`src/rtl/alu_muldiv_seq_pkg.sv`:
```
// Shared op codes, sequencer states and constants for the MUL/DIV/MOD sequencer.
package alu_muldiv_seq_pkg;

  localparam int unsigned ALU_OP_LEN = 4;

  localparam logic [ALU_OP_LEN-1:0] ALU_OP_MUL = 4'hA;
  localparam logic [ALU_OP_LEN-1:0] ALU_OP_DIV = 4'hB;
  localparam logic [ALU_OP_LEN-1:0] ALU_OP_MOD = 4'hC;

  localparam logic [31:0] MD_DBZ_QUOT = 32'hFFFF_FFFF;

  typedef enum logic [2:0] {
    MD_ST_IDLE = 3'd0,
    MD_ST_PREP = 3'd1,
    MD_ST_CALC = 3'd2,
    MD_ST_FIX  = 3'd3,
    MD_ST_DONE = 3'd4
  } md_state_e;

  // Two's complement magnitude; 0x80000000 maps to itself, read as unsigned.
  function automatic logic [31:0] md_abs(input logic [31:0] v);
    return v[31] ? (~v + 32'd1) : v;
  endfunction

endpackage

```
`src/rtl/alu_muldiv_seq_step.sv`:
```
// One radix-2 step: shift-add multiply or restoring divide.
module muldiv_step #(
  parameter int unsigned XLEN = 32
) (
  input  logic              is_div,
  input  logic [2*XLEN-1:0] acc_i,
  input  logic [XLEN-1:0]   opnd_i,
  output logic [2*XLEN-1:0] acc_o,
  output logic              qbit_o
);

  logic [XLEN:0]   sum;
  logic [XLEN:0]   rem;
  logic [XLEN-1:0] sub;
  logic            ge;

  // Accumulator holds {high half, multiplier} for MUL and {remainder, dividend/quotient} for DIV.
  always_comb begin
    sum    = {1'b0, acc_i[2*XLEN-1:XLEN]} + (acc_i[0] ? {1'b0, opnd_i} : '0);
    rem    = acc_i[2*XLEN-1:XLEN-1];
    ge     = (rem >= {1'b0, opnd_i});
    sub    = rem[XLEN-1:0] - opnd_i;
    acc_o  = '0;
    qbit_o = 1'b0;
    if (is_div) begin
      qbit_o = ge;
      acc_o  = {(ge ? sub : rem[XLEN-1:0]), acc_i[XLEN-2:0], 1'b0};
    end else begin
      acc_o  = {sum, acc_i[XLEN-1:1]};
    end
  end

endmodule

```
`src/rtl/alu_muldiv_seq.sv`:
```
// Iterative MUL/DIV/MOD sequencer with valid/ready request and response.
module alu_muldiv_seq
  import alu_muldiv_seq_pkg::*;
#(
  parameter int unsigned XLEN  = 32,
  parameter int unsigned CNT_W = 5
) (
  input  logic                  clk,
  input  logic                  rst,
  input  logic                  flush,
  input  logic                  req_valid,
  output logic                  req_ready,
  input  logic [ALU_OP_LEN-1:0] req_op,
  input  logic [XLEN-1:0]       req_a,
  input  logic [XLEN-1:0]       req_b,
  output logic                  resp_valid,
  input  logic                  resp_ready,
  output logic [XLEN-1:0]       resp_data,
  output logic                  resp_zero,
  output logic                  resp_neg,
  output logic                  resp_dbz,
  output logic                  resp_err,
  output logic                  busy
);

  md_state_e state_q, state_d;

  logic [ALU_OP_LEN-1:0] op_q;
  logic [XLEN-1:0]       a_q, b_q, opnd_q;
  logic [2*XLEN-1:0]     acc_q, step_acc;
  logic                  step_qbit;
  logic [CNT_W-1:0]      cnt_q;
  logic                  neg_q;

  logic                  resp_valid_q, resp_zero_q, resp_neg_q, resp_dbz_q, resp_err_q;
  logic [XLEN-1:0]       resp_data_q;

  logic                  is_mul, is_div, is_mod, op_ok, dbz_case;
  logic [XLEN-1:0]       mag, res;
  logic                  res_dbz, res_err;

  assign is_mul   = (op_q == ALU_OP_MUL);
  assign is_div   = (op_q == ALU_OP_DIV);
  assign is_mod   = (op_q == ALU_OP_MOD);
  assign op_ok    = is_mul | is_div | is_mod;
  assign dbz_case = (is_div | is_mod) && (b_q == '0);

  muldiv_step #(.XLEN(XLEN)) u_step (
    .is_div (!is_mul),
    .acc_i  (acc_q),
    .opnd_i (opnd_q),
    .acc_o  (step_acc),
    .qbit_o (step_qbit)
  );

  // Next-state decode; flush overrides every transition.
  always_comb begin
    state_d   = state_q;
    req_ready = (state_q == MD_ST_IDLE);
    busy      = (state_q != MD_ST_IDLE);
    case (state_q)
      MD_ST_IDLE: if (req_valid) state_d = MD_ST_PREP;
      MD_ST_PREP: state_d = (!op_ok || dbz_case) ? MD_ST_FIX : MD_ST_CALC;
      MD_ST_CALC: if (cnt_q == '0) state_d = MD_ST_FIX;
      MD_ST_FIX:  state_d = MD_ST_DONE;
      MD_ST_DONE: if (resp_ready) state_d = MD_ST_IDLE;
      default:    state_d = MD_ST_IDLE;
    endcase
    if (flush) state_d = MD_ST_IDLE;
  end

  // Sign correction and result select for the FIX state.
  always_comb begin
    res     = '0;
    mag     = '0;
    res_dbz = 1'b0;
    res_err = 1'b0;
    if (!op_ok) begin
      res_err = 1'b1;
    end else if (dbz_case) begin
      res_dbz = 1'b1;
      res     = is_div ? MD_DBZ_QUOT : a_q;
    end else begin
      mag = is_mod ? acc_q[2*XLEN-1:XLEN] : acc_q[XLEN-1:0];
      res = neg_q ? (~mag + 1'b1) : mag;
    end
  end

  // State register.
  always_ff @(posedge clk or posedge rst) begin
    if (rst) state_q <= MD_ST_IDLE;
    else     state_q <= state_d;
  end

  // Operand capture, iteration datapath and response registers.
  always_ff @(posedge clk or posedge rst) begin
    if (rst) begin
      op_q         <= '0;
      a_q          <= '0;
      b_q          <= '0;
      opnd_q       <= '0;
      acc_q        <= '0;
      cnt_q        <= '0;
      neg_q        <= 1'b0;
      resp_valid_q <= 1'b0;
      resp_data_q  <= '0;
      resp_zero_q  <= 1'b0;
      resp_neg_q   <= 1'b0;
      resp_dbz_q   <= 1'b0;
      resp_err_q   <= 1'b0;
    end else begin
      case (state_q)
        MD_ST_IDLE: begin
          if (req_valid && !flush) begin
            op_q <= req_op;
            a_q  <= req_a;
            b_q  <= req_b;
          end
        end
        MD_ST_PREP: begin
          acc_q  <= {{XLEN{1'b0}}, (is_mul ? md_abs(b_q) : md_abs(a_q))};
          opnd_q <= is_mul ? md_abs(a_q) : md_abs(b_q);
          neg_q  <= is_mod ? a_q[XLEN-1] : (a_q[XLEN-1] ^ b_q[XLEN-1]);
          cnt_q  <= CNT_W'(XLEN - 1);
        end
        MD_ST_CALC: begin
          // Divide steps leave bit 0 clear for the quotient bit; multiply steps report qbit 0.
          acc_q <= {step_acc[2*XLEN-1:1], step_acc[0] | step_qbit};
          cnt_q <= cnt_q - 1'b1;
        end
        MD_ST_FIX: begin
          if (!flush) begin
            resp_data_q <= res;
            resp_zero_q <= (res == '0);
            resp_neg_q  <= res[XLEN-1];
            resp_dbz_q  <= res_dbz;
            resp_err_q  <= res_err;
          end
        end
        default: ;
      endcase
      resp_valid_q <= (state_d == MD_ST_DONE);
    end
  end

  assign resp_valid = resp_valid_q;
  assign resp_data  = resp_data_q;
  assign resp_zero  = resp_zero_q;
  assign resp_neg   = resp_neg_q;
  assign resp_dbz   = resp_dbz_q;
  assign resp_err   = resp_err_q;

endmodule

```
`config.mk`:
```
export PLATFORM = ihp-sg13g2
export DESIGN_NAME = alu_muldiv_seq
export DESIGN_NICKNAME = d
export VERILOG_FILES = /design/src/rtl/alu_muldiv_seq_pkg.sv /design/src/rtl/alu_muldiv_seq_step.sv /design/src/rtl/alu_muldiv_seq.sv
export SDC_FILE = /design/constraint.sdc
export NUM_CORES = 1
export LEC_CHECK = 0
export BUFFER_PORTS_ARGS = -buffer_cell sg13g2_buf_2
export CAP_MARGIN = 5
export CORE_UTILIZATION = 64
export CTS_BUF_LIST = sg13g2_buf_8
export CTS_CLUSTER_DIAMETER = 120
export DETAILED_ROUTE_END_ITERATION = 10
export PLACE_DENSITY = 0.85
export SYNTH_ARGS = -nofsm -noshare
export SYNTH_HDL_FRONTEND = slang
export SYNTH_HIERARCHICAL = 1
export SYNTH_SLANG_ARGS = --single-unit
```
`constraint.sdc`:
```
create_clock -name clk -period 5.6 [get_ports clk]
set_clock_uncertainty 0.15 [all_clocks]
set_input_delay 1.12 -clock clk [delete_from_list [all_inputs] [get_ports clk]]
set_output_delay 1.12 -clock clk [all_outputs]
set_load 0.02 [all_outputs]
```
# Yosys cells after proc, flatten, opt, wreduce, memory -nomap -nowiden
# Cells that the tools add are included.
[classes]
div = 0
n_reduce_logical = 13
shifts = 0
bitwise_logic = 9
multipliers = 0
n_lt_le_gt_ge = 1
addsub = 6
mux = 25
n_eq_ne = 8
[ops]
columns = ["operator", "n"]
rows = [
  ["32-bit two-way mux", 11],
  ["64-bit case mux with 2 select lines", 1],
  ["32-bit by 1-bit adder with 32-bit output, second input constant", 3],
  ["32-bit NOT", 3],
  ["32-bit logical NOT", 2],
  ["64-bit two-way mux", 1],
  ["32-bit by 33-bit adder with 33-bit output", 1],
  ["33-bit by 32-bit greater-or-equal comparator with 1-bit output", 1],
  ["32-bit subtractor", 1],
  ["3-bit case mux with 5 select lines", 1],
  ["4-bit equality test, second input constant", 3],
  ["3-bit two-way mux", 4],
  ["5-bit case mux with 2 select lines", 1],
  ["3-bit by 2-bit equality test with 1-bit output, second input constant", 2],
  ["3-bit equality test, second input constant", 2],
  ["1-bit two-way mux", 6],
  ["5-bit logical NOT", 1],
  ["5-bit by 1-bit subtractor with 5-bit output, second input constant", 1],
  ["1-bit OR", 4],
  ["2-bit AND reduction", 2],
  ["3-bit by 1-bit equality test with 1-bit output, second input constant", 1],
  ["3-bit logical NOT", 1],
  ["3-bit nonzero test", 1],
  ["1-bit logical AND", 2],
  ["5 further kinds", 6],
]
[totals]
out_inout_bits = 39
romBits = 0
wordCells = 76
latchBits = 0
ram_bits = 0
mem_count = 0
register_bits = 210

# Logic depth before layout (Yosys ltp)
# Gate-level depths: netlist of run 1.
[depth]
word_depth = 9
mapped_depth = 22
ltp_nobuf = 17

# By module
# Netlist of run 1, hierarchy kept.
[by_module_without_submodules]
columns = ["mod", "area_per_inst_um2", "instances", "seq_area_each_um2", "cells_each"]
rows = [
  ["alu_muldiv_seq", 21588.5, 1, 10189.7, 1297],
  ["muldiv_step", 9377.7, 1, 0.0, 937],
]

# Least setup slack after synthesis of run 1
# No wires, ideal clock.
[synth_path]
path_kind = "register -> register"
startpoint = "register acc_q[31]"
endpoint = "register acc_q[42]"
slack_ps = 2754
setup_time_ps = 119
required_time_ps = 5331
path_stages_with_launch = 22
t_arrival_ps = 2578
synth_period_minus_slack_ps = 2846
cell_sequence = "dfrbpq_1 > nand2b_2 > a21oi_1 > o21ai_1 > a221oi_1 > o21ai_1 > buf_4 > nand4_1 > and4_2 > nor4_1 > nor4_2 > a221oi_1 > a221oi_1 > buf_4 > a22oi_1 > buf_8 > buf_16 > nand3_1 > xor2_1 > a21oi_2 > a22oi_1 > inv_1"
[synth_via]
elab_chain_len = 4
word_cells_on_any_way = 5
classes_between = "1 x add/sub; 1 x order compare; 3 x mux"
[synth_lines]
columns = ["item", "line_no", "text"]
rows = [
  ["from (decl)", "alu_muldiv_seq.sv:30", "logic [2*XLEN-1:0] acc_q, step_acc;"],
  ["from (signal assigned)", "alu_muldiv_seq.sv:121", "acc_q <= {{XLEN{1'b0}}, (is_mul ? md_abs(b_q) : md_abs(a_q))};"],
  ["from (signal assigned)", "alu_muldiv_seq.sv:128", "acc_q <= {step_acc[2*XLEN-1:1], step_acc[0] | step_qbit};"],
  ["32-bit subtractor or 33-bit by 32-bit greater-or-equal comparator with 1-bit output (tied branches)", "alu_muldiv_seq_step.sv:22, alu_muldiv_seq_step.sv:21", ""],
  ["32-bit two-way mux *", "alu_muldiv_seq_step.sv:27", "acc_o = {(ge ? sub : rem[XLEN-1:0]), acc_i[XLEN-2:0], 1'b0};"],
  ["64-bit two-way mux *", "alu_muldiv_seq_step.sv:25", "if (is_div) begin"],
  ["named net step_acc[42]", "alu_muldiv_seq.sv:30", ""],
  ["64-bit case mux with 2 select lines *", "alu_muldiv_seq.sv:112", "case (state_q)"],
]
# Mark *: on every way through the listed nets, which the timed path passes. The rest lies on a longest branch.
# A chain may end at the register's enable or synchronous reset.

# Worst setup path after layout of run 1
[layout_path]
startpoint = "register acc_q[31]"
endpoint = "register acc_q[51]"
# Same word-level chain as after synthesis.

==> results of run 1 <==
[worst reg2reg max path, stage delays in order, from the launching register on]
cell and delay (ns):
dfrbpq_1 0.24, nand2b_2 0.15, a21oi_1 0.10, o21ai_1 0.18
a221oi_1 0.16, o21ai_1 0.33, nand4_1 0.22, and4_2 0.17
nor4_1 0.19, nor4_2 0.10, a221oi_1 0.28, a221oi_1 0.27
a22oi_1 0.38, buf_1 0.28, buf_1 0.24, nand2_1 0.10
xnor2_1 0.10, a21o_1 0.13, a22oi_1 0.09, inv_1 0.04
[routing by layer]
metal	routed length, um	track usage [%]	vias to the layer above
Metal1	-	-	8277
Metal5	760	0.282	-
Metal4	6950	0.891	48
Metal2	34300	35.8	8195
Metal3	33200	23.5	1159
[registers in the layout, summed over array words and instances (netlist names), 2 cells and up]
register   cells
resp_data     31
cnt_q          5
op_q           4
opnd_q        32
b_q           32
a_q           32
acc_q         64
state_q        2
[layout by cell type, fill, tap and decap left out, types with 32 or more instances in the layout]
master | netlist | final
o21ai_1 | 264 | 264
buf_1 | 163 | 231
dfrbpq_1 | 208 | 208
nand2_1 | 201 | 201
a21oi_1 | 176 | 176
nor2_1 | 150 | 150
mux2_1 | 149 | 149
xnor2_1 | 131 | 131
inv_1 | 112 | 112
buf_2 | 21 | 112
a22oi_1 | 100 | 100
xor2_1 | 70 | 70
nor3_1 | 52 | 52
nand3_1 | 46 | 46
a221oi_1 | 42 | 42
nand2b_1 | 40 | 40
or2_1 | 39 | 39
a21o_1 | 37 | 37
buf_8 | 4 | 34
nor2b_1 | 33 | 33
nor4_1 | 32 | 32
[area by class of cell]
type / count / area [um^2]
inverters: 112 / 610
multi-input cells: 1705 / 18400
fillers: 2304 / 14600
repair buffers: 343 / 2690
clock buffers: 34 / 802
flip-flops and latches: 208 / 10200
clock inverters: 1 / 10.9
[worst paths after layout]
| check | start | end | slack, ns | cells after the start |
|---|---|---|---|---|
| min | resp_data[21]$_DFFE_PP0P_ | resp_data[21]$_DFFE_PP0P_ | 0.14 | 2 |
| min reg2reg | resp_data[21]$_DFFE_PP0P_ | resp_data[21]$_DFFE_PP0P_ | 0.14 | 2 |
| max reg2reg | acc_q[31]$_DFFE_PP0P_ | acc_q[51]$_DFFE_PP0P_ | 1.58 | 19 |
| max in group asynchronous | rst | resp_valid$_DFF_PP0_ | 2.97 | 8 |
| max | acc_q[31]$_DFFE_PP0P_ | acc_q[51]$_DFFE_PP0P_ | 1.58 | 19 |
| min in group asynchronous | rst | a_q[30]$_DFFE_PP0P_ | 1.05 | 2 |
[power groups by stage]
| stage | clock network (mW) | logic (mW) | registers (mW) |
|---|---|---|---|
| after global routing | 0.886 | 4.84 | 3.52 |
| final | 0.842 | 4.47 | 3.47 |
| after detailed placement | 0 | 4.33 | 3.46 |
| after floorplan | 0 | 3.40 | 3.24 |
| after global placement | 0 | 4.20 | 3.43 |
| after CTS | 0.835 | 4.36 | 3.45 |
[through the flow]
stage	utilization [%]	instances	cell area [um^2]
2_1_floorplan	-	2234	31000
3_3_place_gp	67.4	2368	31900
3_5_place_dp	67.4	2368	31900
4_1_cts	69.1	2403	32700
5_1_grt	69.1	2403	32700
6_report	69.1	2403	32700
[logic make-up (layout without fill, tap and decap cells)]
logic type | count (synthesis) | count (layout)
compound gates | 624 | 624
xor+xnor | 201 | 201
buf+inv | 321 | 490
flops | 208 | 208
mux | 149 | 149
simple gates | 731 | 731
==> results.toml, run 1 <==
[floorplan]
core_mm2 = 0.0473
initial_core_util_pct = 65.5
die_x_um = 255
taps = 0
placementRows = 57
boundaryPins = 112
die_area_mm2 = 0.0650
fp.dieH_um = 255

[grt]
grt_max_degree = 9
gr-usage-all-layers_pct = 14.8
grt-ovfl-total = 0
first_global_vias = 16499
antenna_found_initial = 0
grt_first_pass_wirelength_mm = 115

[timing]
slew_violations = 0
tightest_slew_ns = 0.610
fin_ws_ns = 1.58
finalSetupViolCount = 0
holdWs_ns = 0.136
layout_min_cycle_time_ns = 4.02
period_share_pct = 71.8
fmax_ghz = 0.249
relSlewSlack_pct = 75.7
rsz0062_at_grt = "false"
drv_fanout = 0
finalHoldViolations = 0
finalSetupTns_ns = 0

[final_layout]
num_antenna_cells = 0
area_delta_synth_final_pct = 5.50
fin_nets = 2475
final_layout_size_suffix_gt1_share_pct = 7.20

[clocking]
clk_path_buf_depth = 3
cts_hold_buf = 0
cts_num_sinks = 208
htree_levels = 2
cts_resized = 0
clk_latency_ns = 0.29
cts_setup_buffers = 0
clkTransAtPathRegs_ns = 0.04
root_buffer = "buf_8"
tritoncts = "built"
cts-buffers-inserted = 32

[power_and_ir_drop]
p_sw_share_pct = 41.8
p_leak_nw = 1090
power_density_mw_per_mm2 = 269
max-vdd-ir-drop_mv = 4.54
pwr-share-clk_pct = 9.6
power_frac_comb_pct = 50.9
internal-power_mw = 5.11
p_total_mw = 8.78
p_seq_share_pct = 39.5
power_switching_mw = 3.67

[routing]
via_count = 17679
first_iter_violations = 1924
postRouteAntennaNets = 0
vias_per_cell = 7.36
dr.pass1.iters = 5
drc = 0
drt-total-wl_mm = 75.2
wl_per_cell_um = 31.3

[synth]
yosysTopAreaCell = "dfrbpq_1"
synth_top_area_share_pct = 32.9
netlist_area_mm2 = 0.0310
synth.distinct_cells = 37
synthSimpleGateAreaFrac_pct = 21.0
ys_top_cells_by_area = "dfrbpq_1 33%, mux2_1 8.7%, o21ai_1 7.7%, xnor2_1 6.1%, a21oi_1 5.2%"
synth_mux_area_share_pct = 8.73
synthTopCellsByCount = "264 x o21ai_1, 208 x dfrbpq_1, 201 x nand2_1"
synth_comb_area_leader = "simple AND/OR/NAND/NOR gates"
syn_avg_cell_area_um2 = 13.9
ys.flop_type = "dfrbpq_1"
syn-instance-count = 2234
seq_area_frac_synth_pct = 32.9
syn_nets = 2307
yosysMostFrequentCell = "o21ai_1"
synth-compound-area-share_pct = 20.1
synth_xor_area_share_pct = 9.42
yosys_register_bits = 208
yosys_warnings = 4

[placement]
gp_congestion = 0.569
io_buffers = 111
hpwlAfterDp_mm = 61.0
place_ws_ns = 1.62

[critical_path]
slowest_delay_ns = 0.38
criticalPathCategory = "reg2reg"
cp_slowest_cell = "a22oi_1"
endpoint_kind = "register"
startpoint_type = "register"
arrival_ns = 4.04
crit_top_cell = "a221oi_1"
cp_max_fo = 8
crit_family = "compound AO/OA/AOI/OAI gates"
required_ns = 5.62
crit_chain = "nand2b_2 > a21oi_1 > o21ai_1 > a221oi_1 > o21ai_1 > nand4_1 > and4_2 > nor4_1 > nor4_2 > a221oi_1 > a221oi_1 > a22oi_1 > buf_1 > buf_1 > nand2_1 > xnor2_1 > a21o_1 > a22oi_1 > inv_1"
cp_num_buf_inv = 3

[worst_hold_path]
hold_path.class = "reg2reg"

[job]
drv_cap = 0

[outcome]
status = "finished, final reports clean"
No activity file was read; power rests on OpenSTA's default activity.
==> run 2: changes to the inputs <==
--- a/config.mk
+++ b/config.mk
@@ -7,11 +7,11 @@
 export LEC_CHECK = 0
 export BUFFER_PORTS_ARGS = -buffer_cell sg13g2_buf_2
 export CAP_MARGIN = 5
-export CORE_UTILIZATION = 64
+export CORE_UTILIZATION = 57
 export CTS_BUF_LIST = sg13g2_buf_8
 export CTS_CLUSTER_DIAMETER = 120
 export DETAILED_ROUTE_END_ITERATION = 10
-export PLACE_DENSITY = 0.85
+export PLACE_DENSITY = 0.8
 export SYNTH_ARGS = -nofsm -noshare
 export SYNTH_HDL_FRONTEND = slang
 export SYNTH_HIERARCHICAL = 1
==> constraint.sdc (replaced) <==
create_clock -name clk -period 3.6 [get_ports clk]
set_clock_uncertainty 0.15 [all_clocks]
set_input_delay 0.72 -clock clk [delete_from_list [all_inputs] [get_ports clk]]
set_output_delay 0.72 -clock clk [all_outputs]
set_load 0.02 [all_outputs]
==> results.toml, run 2 (synthesis gave the netlist of run 1 again) <==
[final_layout]
largest_register_ffs = 64
register_area_mm2 = 0.0102
final_util_pct = 61.1
multi_input_area_mm2 = 0.0184
num_antenna_cells = 0
top_register = "acc_q"
final_common_cell = "o21ai_1"
mostFrequentLayoutCells = "264 x o21ai_1, 246 x buf_1, 208 x dfrbpq_1, 201 x nand2_1, 176 x a21oi_1"
area_delta_synth_final_pct = 5.93
final_layout_size_suffix_gt1_share_pct = 7.31
num-fill-cells = 2866
fin_nets = 2494

[placement]
io_buffers = 111
gp_congestion = 0.582
hpwlAfterDp_mm = 61.6
place_ws_ns = 0.0810

[floorplan]
fp.dieH_um = 268
core_mm2 = 0.0537
die_area_mm2 = 0.0719
boundaryPins = 112
initial_core_util_pct = 57.7
die_x_um = 268
placementRows = 61
taps = 0

[clocking]
cts-buffers-inserted = 31
cts_setup_buffers = 0
cts_resized = 0
clk_latency_ns = 0.29
cts_hold_buf = 0
clkTransAtPathRegs_ns = 0.04
cts_num_sinks = 208
tritoncts = "built"
root_buffer = "buf_8"
clk_path_buf_depth = 3
htree_levels = 2

[critical_path]
r2r_end = "acc_q[39]$_DFFE_PP0P_"
arrival_ns = 3.47
crit_chain = "nand2b_2 > a21oi_1 > o21ai_1 > a221oi_1 > o21ai_1 > nand4_1 > and4_2 > nor4_1 > nor4_2 > a221oi_1 > a221oi_1 > a22oi_1 > buf_8 > buf_1 > nand3_1 > xor2_1 > a21oi_1 > a22oi_1 > inv_1"
cp.depth = 19
cp_max_fo = 5
criticalPathCategory = "reg2reg"
timing.rr.start = "acc_q[31]$_DFFE_PP0P_"
required_ns = 3.63
crit_top_cell = "a221oi_1"
r2r_slack_ns = 0.16
endpoint_kind = "register"
cp_slowest_cell = "a221oi_1"
slowest_delay_ns = 0.31
cp_num_buf_inv = 3
reg2reg_depth = 19
crit_start = "acc_q[31]$_DFFE_PP0P_"
startpoint_type = "register"
critPathCapture = "acc_q[39]$_DFFE_PP0P_"
crit_family = "compound AO/OA/AOI/OAI gates"

[grt]
antenna_found_initial = 0
gr-usage-all-layers_pct = 13.3
grt_first_pass_wirelength_mm = 115
grt_max_degree = 9
grt-ovfl-total = 0
first_global_vias = 16378

[timing]
period_share_pct = 95.7
finalHoldViolations = 0
tightest_slew_ns = 0.570
fmax_ghz = 0.290
finalSetupViolCount = 0
rsz0062_at_grt = "true"
layout_min_cycle_time_ns = 3.44
relSlewSlack_pct = 77.3
fin_ws_ns = 0.155
drv_fanout = 0
slew_violations = 0

[routing]
first_iter_violations = 1797
postRouteAntennaNets = 0
wl_per_cell_um = 31.2
vias_per_cell = 7.31
drt-total-wl_mm = 75.6
via_count = 17688
dr.pass1.iters = 5
drc = 0

[power_and_ir_drop]
p_total_mw = 13.7
power_frac_comb_pct = 51.3
p_sw_share_pct = 41.8
power_density_mw_per_mm2 = 418
max-vdd-ir-drop_mv = 8.07
p_seq_share_pct = 39.4
internal-power_mw = 7.97
p_leak_nw = 1470
pwr-share-clk_pct = 9.3
power_switching_mw = 5.73

[job]
drv_cap = 0

[outcome]
status = "finished, final reports clean"

[worst_hold_path]
hold_path.class = "reg2reg"
whs_path_depth = 2
==> run 2: layout make-up <==
| type | count | share of cell area [%] |
|---|---|---|
| multi-input cells | 1705 | 56.0 |
| inverters | 112 | 1.86 |
| flip-flops and latches | 208 | 31.1 |
| clock buffers | 33 | 2.37 |
| repair buffers | 363 | 8.72 |
==> run 2: routing by layer <==
layer | up-vias | track usage (%) | wire (um)
Metal3 | 1114 | 21.1 | 33500
Metal1 | 8298 | - | -
Metal4 | 83 | 0.896 | 6990
Metal2 | 8193 | 31.9 | 34200
Metal5 | - | 0.381 | 966
==> run 2: worst min-delay path by stage <==
stage / start / endpoint
after floorplan: opnd_q[10]$_DFFE_PP0P_ / opnd_q[10]$_DFFE_PP0P_
after global placement: resp_dbz$_DFFE_PP0P_ / resp_dbz$_DFFE_PP0P_
after detailed placement: resp_zero$_DFFE_PP0P_ / resp_zero$_DFFE_PP0P_
after CTS: resp_zero$_DFFE_PP0P_ / resp_zero$_DFFE_PP0P_
after global routing: resp_zero$_DFFE_PP0P_ / resp_zero$_DFFE_PP0P_
final: resp_zero$_DFFE_PP0P_ / resp_zero$_DFFE_PP0P_
==> run 2: worst reg2reg max path, stage delays in order (launching register included) <==
cell and delay [ns]:
dfrbpq_1 0.24, nand2b_2 0.14, a21oi_1 0.10, o21ai_1 0.19, a221oi_1 0.17, o21ai_1 0.28
nand4_1 0.20, and4_2 0.17, nor4_1 0.20, nor4_2 0.12, a221oi_1 0.31, a221oi_1 0.18
a22oi_1 0.17, buf_8 0.13, buf_1 0.14, nand3_1 0.12, xor2_1 0.12, a21oi_1 0.10
a22oi_1 0.08, inv_1 0.04
==> run 2: metrics by stage <==
stage | TNS, ns | instance area [um^2] | std cells | hold slack [ns]
6_report | 0 | 32800 | 2421 | 0.139
5_1_grt | -0.0360 | 32800 | 2421 | 0.155
4_1_cts | 0 | 32700 | 2415 | 0.140
3_3_place_gp | 0 | 32000 | 2382 | 0.125
2_1_floorplan | 0 | 31000 | 2234 | 0.110
3_5_place_dp | 0 | 32000 | 2382 | 0.131
==> run 2: power by group through the flow <==
stage	Clock, mW	Combinational, mW	Sequential [mW]
floorplan	0	5.29	5.01
global placement	0	6.59	5.36
detailed placement	0	6.79	5.40
CTS	1.27	6.83	5.37
global route	1.35	7.59	5.49
finish	1.28	7.02	5.40
==> run 3: changes to the inputs <==
--- a/config.mk
+++ b/config.mk
@@ -12,6 +12,7 @@
 export CTS_CLUSTER_DIAMETER = 120
 export DETAILED_ROUTE_END_ITERATION = 10
 export PLACE_DENSITY = 0.8
+export SETUP_SLACK_MARGIN = 0.2
 export SYNTH_ARGS = -nofsm -noshare
 export SYNTH_HDL_FRONTEND = slang
 export SYNTH_HIERARCHICAL = 1
==> results.toml, run 3 (synthesis gave the netlist of run 1 again) <==
[clocking]
cts-buffers-inserted = 31
clk_path_buf_depth = 3
cts_num_sinks = 208
tritoncts = "built"
cts_hold_buf = 0
htree_levels = 2
clk_latency_ns = 0.29
root_buffer = "buf_8"
clkTransAtPathRegs_ns = 0.04

[power_and_ir_drop]
pwr-share-clk_pct = 9.3
p_leak_nw = 1470
power_density_mw_per_mm2 = 418
power_switching_mw = 5.75
max-vdd-ir-drop_mv = 8.09
internal-power_mw = 7.98
p_sw_share_pct = 41.9
p_seq_share_pct = 39.3
power_frac_comb_pct = 51.4

[timing]
fin_ws_ns = 0.311
finalHoldViolations = 0
finalSetupViolCount = 0
holdWs_ns = 0.136
period_share_pct = 91.4
rsz0062_at_grt = "true"
fmax_ghz = 0.304
finalSetupTns_ns = 0
layout_min_cycle_time_ns = 3.29
relSlewSlack_pct = 77.0
tightest_slew_ns = 0.578
slew_violations = 0
drv_fanout = 0

[grt]
first_global_vias = 16392
antenna_found_initial = 0
grt_max_degree = 9
grt-ovfl-total = 0
gr-usage-all-layers_pct = 13.3
grt_first_pass_wirelength_mm = 115

[final_layout]
num_antenna_cells = 0
area_delta_synth_final_pct = 6.09
final_util_pct = 61.2
top_register = "acc_q"
final_common_cell = "o21ai_1"
mostFrequentLayoutCells = "264 x o21ai_1, 246 x buf_1, 207 x dfrbpq_1, 201 x nand2_1, 175 x a21oi_1"
largest_register_ffs = 64
final_layout_size_suffix_gt1_share_pct = 7.55
fin_nets = 2498

[routing]
wl_per_cell_um = 31.2
vias_per_cell = 7.34
drt-total-wl_mm = 75.7
drc = 0
first_iter_violations = 1814
via_count = 17791
postRouteAntennaNets = 0
dr.pass1.iters = 5

[floorplan]
die_area_mm2 = 0.0719
taps = 0
fp.dieH_um = 268
initial_core_util_pct = 57.7
core_mm2 = 0.0537
die_x_um = 268
boundaryPins = 112
placementRows = 61

[critical_path]
timing.rr.start = "acc_q[31]$_DFFE_PP0P_"
critPathCapture = "acc_q[60]$_DFFE_PP0P_"
cp_max_fo = 6
crit_start = "acc_q[31]$_DFFE_PP0P_"
criticalPathCategory = "reg2reg"
endpoint_kind = "register"
reg2reg_depth = 20
r2r_slack_ns = 0.31
startpoint_type = "register"
r2r_end = "acc_q[60]$_DFFE_PP0P_"
required_ns = 3.61
arrival_ns = 3.30

[worst_hold_path]
hold_path.class = "reg2reg"

[placement]
place_ws_ns = 0.0810
hpwlAfterDp_mm = 61.6
io_buffers = 111
gp_congestion = 0.582

[job]
drv_cap = 0

[outcome]
status = "finished, final reports clean"
## run 3: cell types whose count changed in the layout (fill, tap and decap cells not counted)
| cell | delta |
|---|---|
| a21oi_1 | -1 |
| a21oi_2 | +1 |
| buf_2 | +3 |
| buf_4 | +1 |
| dfrbpq_1 | -1 |
| dfrbpq_2 | +1 |
## run 3: power groups by stage
stage               Clock (mW)  Sequential [mW]  Combinational, mW
finish                    1.28             5.39               7.05
floorplan                    0             5.01               5.29
global placement             0             5.36               6.59
CTS                       1.27             5.37               6.85
detailed placement           0             5.40               6.79
global route              1.35             5.49               7.61
## run 3: worst min path at each step
stage / end / depth (start not counted) / start
floorplan: opnd_q[10]$_DFFE_PP0P_ / 2 / opnd_q[10]$_DFFE_PP0P_
global placement: resp_dbz$_DFFE_PP0P_ / 2 / resp_dbz$_DFFE_PP0P_
detailed placement: resp_zero$_DFFE_PP0P_ / 2 / resp_zero$_DFFE_PP0P_
CTS: resp_zero$_DFFE_PP0P_ / 2 / resp_zero$_DFFE_PP0P_
global route: resp_zero$_DFFE_PP0P_ / 2 / resp_zero$_DFFE_PP0P_
finish: resp_zero$_DFFE_PP0P_ / 2 / resp_zero$_DFFE_PP0P_
## run 3: layout make-up
class | count | area, um^2
Clock buffer | 33 | 778
Fill cell | 2861 | 20800
Sequential cell | 208 | 10200
Inverter | 112 | 611
Multi-Input combinational cell | 1705 | 18400
Timing Repair Buffer | 367 | 2900
## run 3: per-layer routing
metal   wire length (um)  GRT usage [%]
Metal3             33600           21.1
Metal4              6880          0.896
Metal2             34400           31.9
Metal5               894          0.381
## run 3: what timing repair did
action,CTS,global route
resized for setup,0,4
pin swaps,1,6
setup buffers,1,9
setup endpoints to repair,25,32
gates cloned,0,0
## run 3: worst max-delay path, stage by stage (launching register included)
cell      delay, ns
dfrbpq_1       0.23
nand2b_2       0.14
a21oi_1        0.10
o21ai_1        0.19
a221oi_1       0.17
o21ai_1        0.11
buf_2          0.12
nand4_1        0.15
and4_2         0.16
nor4_1         0.20
nor4_2         0.11
a221oi_1       0.24
a221oi_1       0.16
a22oi_1        0.15
buf_8          0.12
buf_1          0.16
nand3_1        0.14
xnor2_1        0.12
a21oi_1        0.09
a22oi_1        0.07
inv_1          0.05
## run 3: through the flow
step	instances	power (mW)	cell area [um^2]
after floorplan	2234	10.3	31000
after global placement	2382	11.9	32000
after detailed placement	2382	12.2	32000
after CTS	2416	13.5	32800
after global routing	2425	14.4	32900
final	2425	13.7	32900
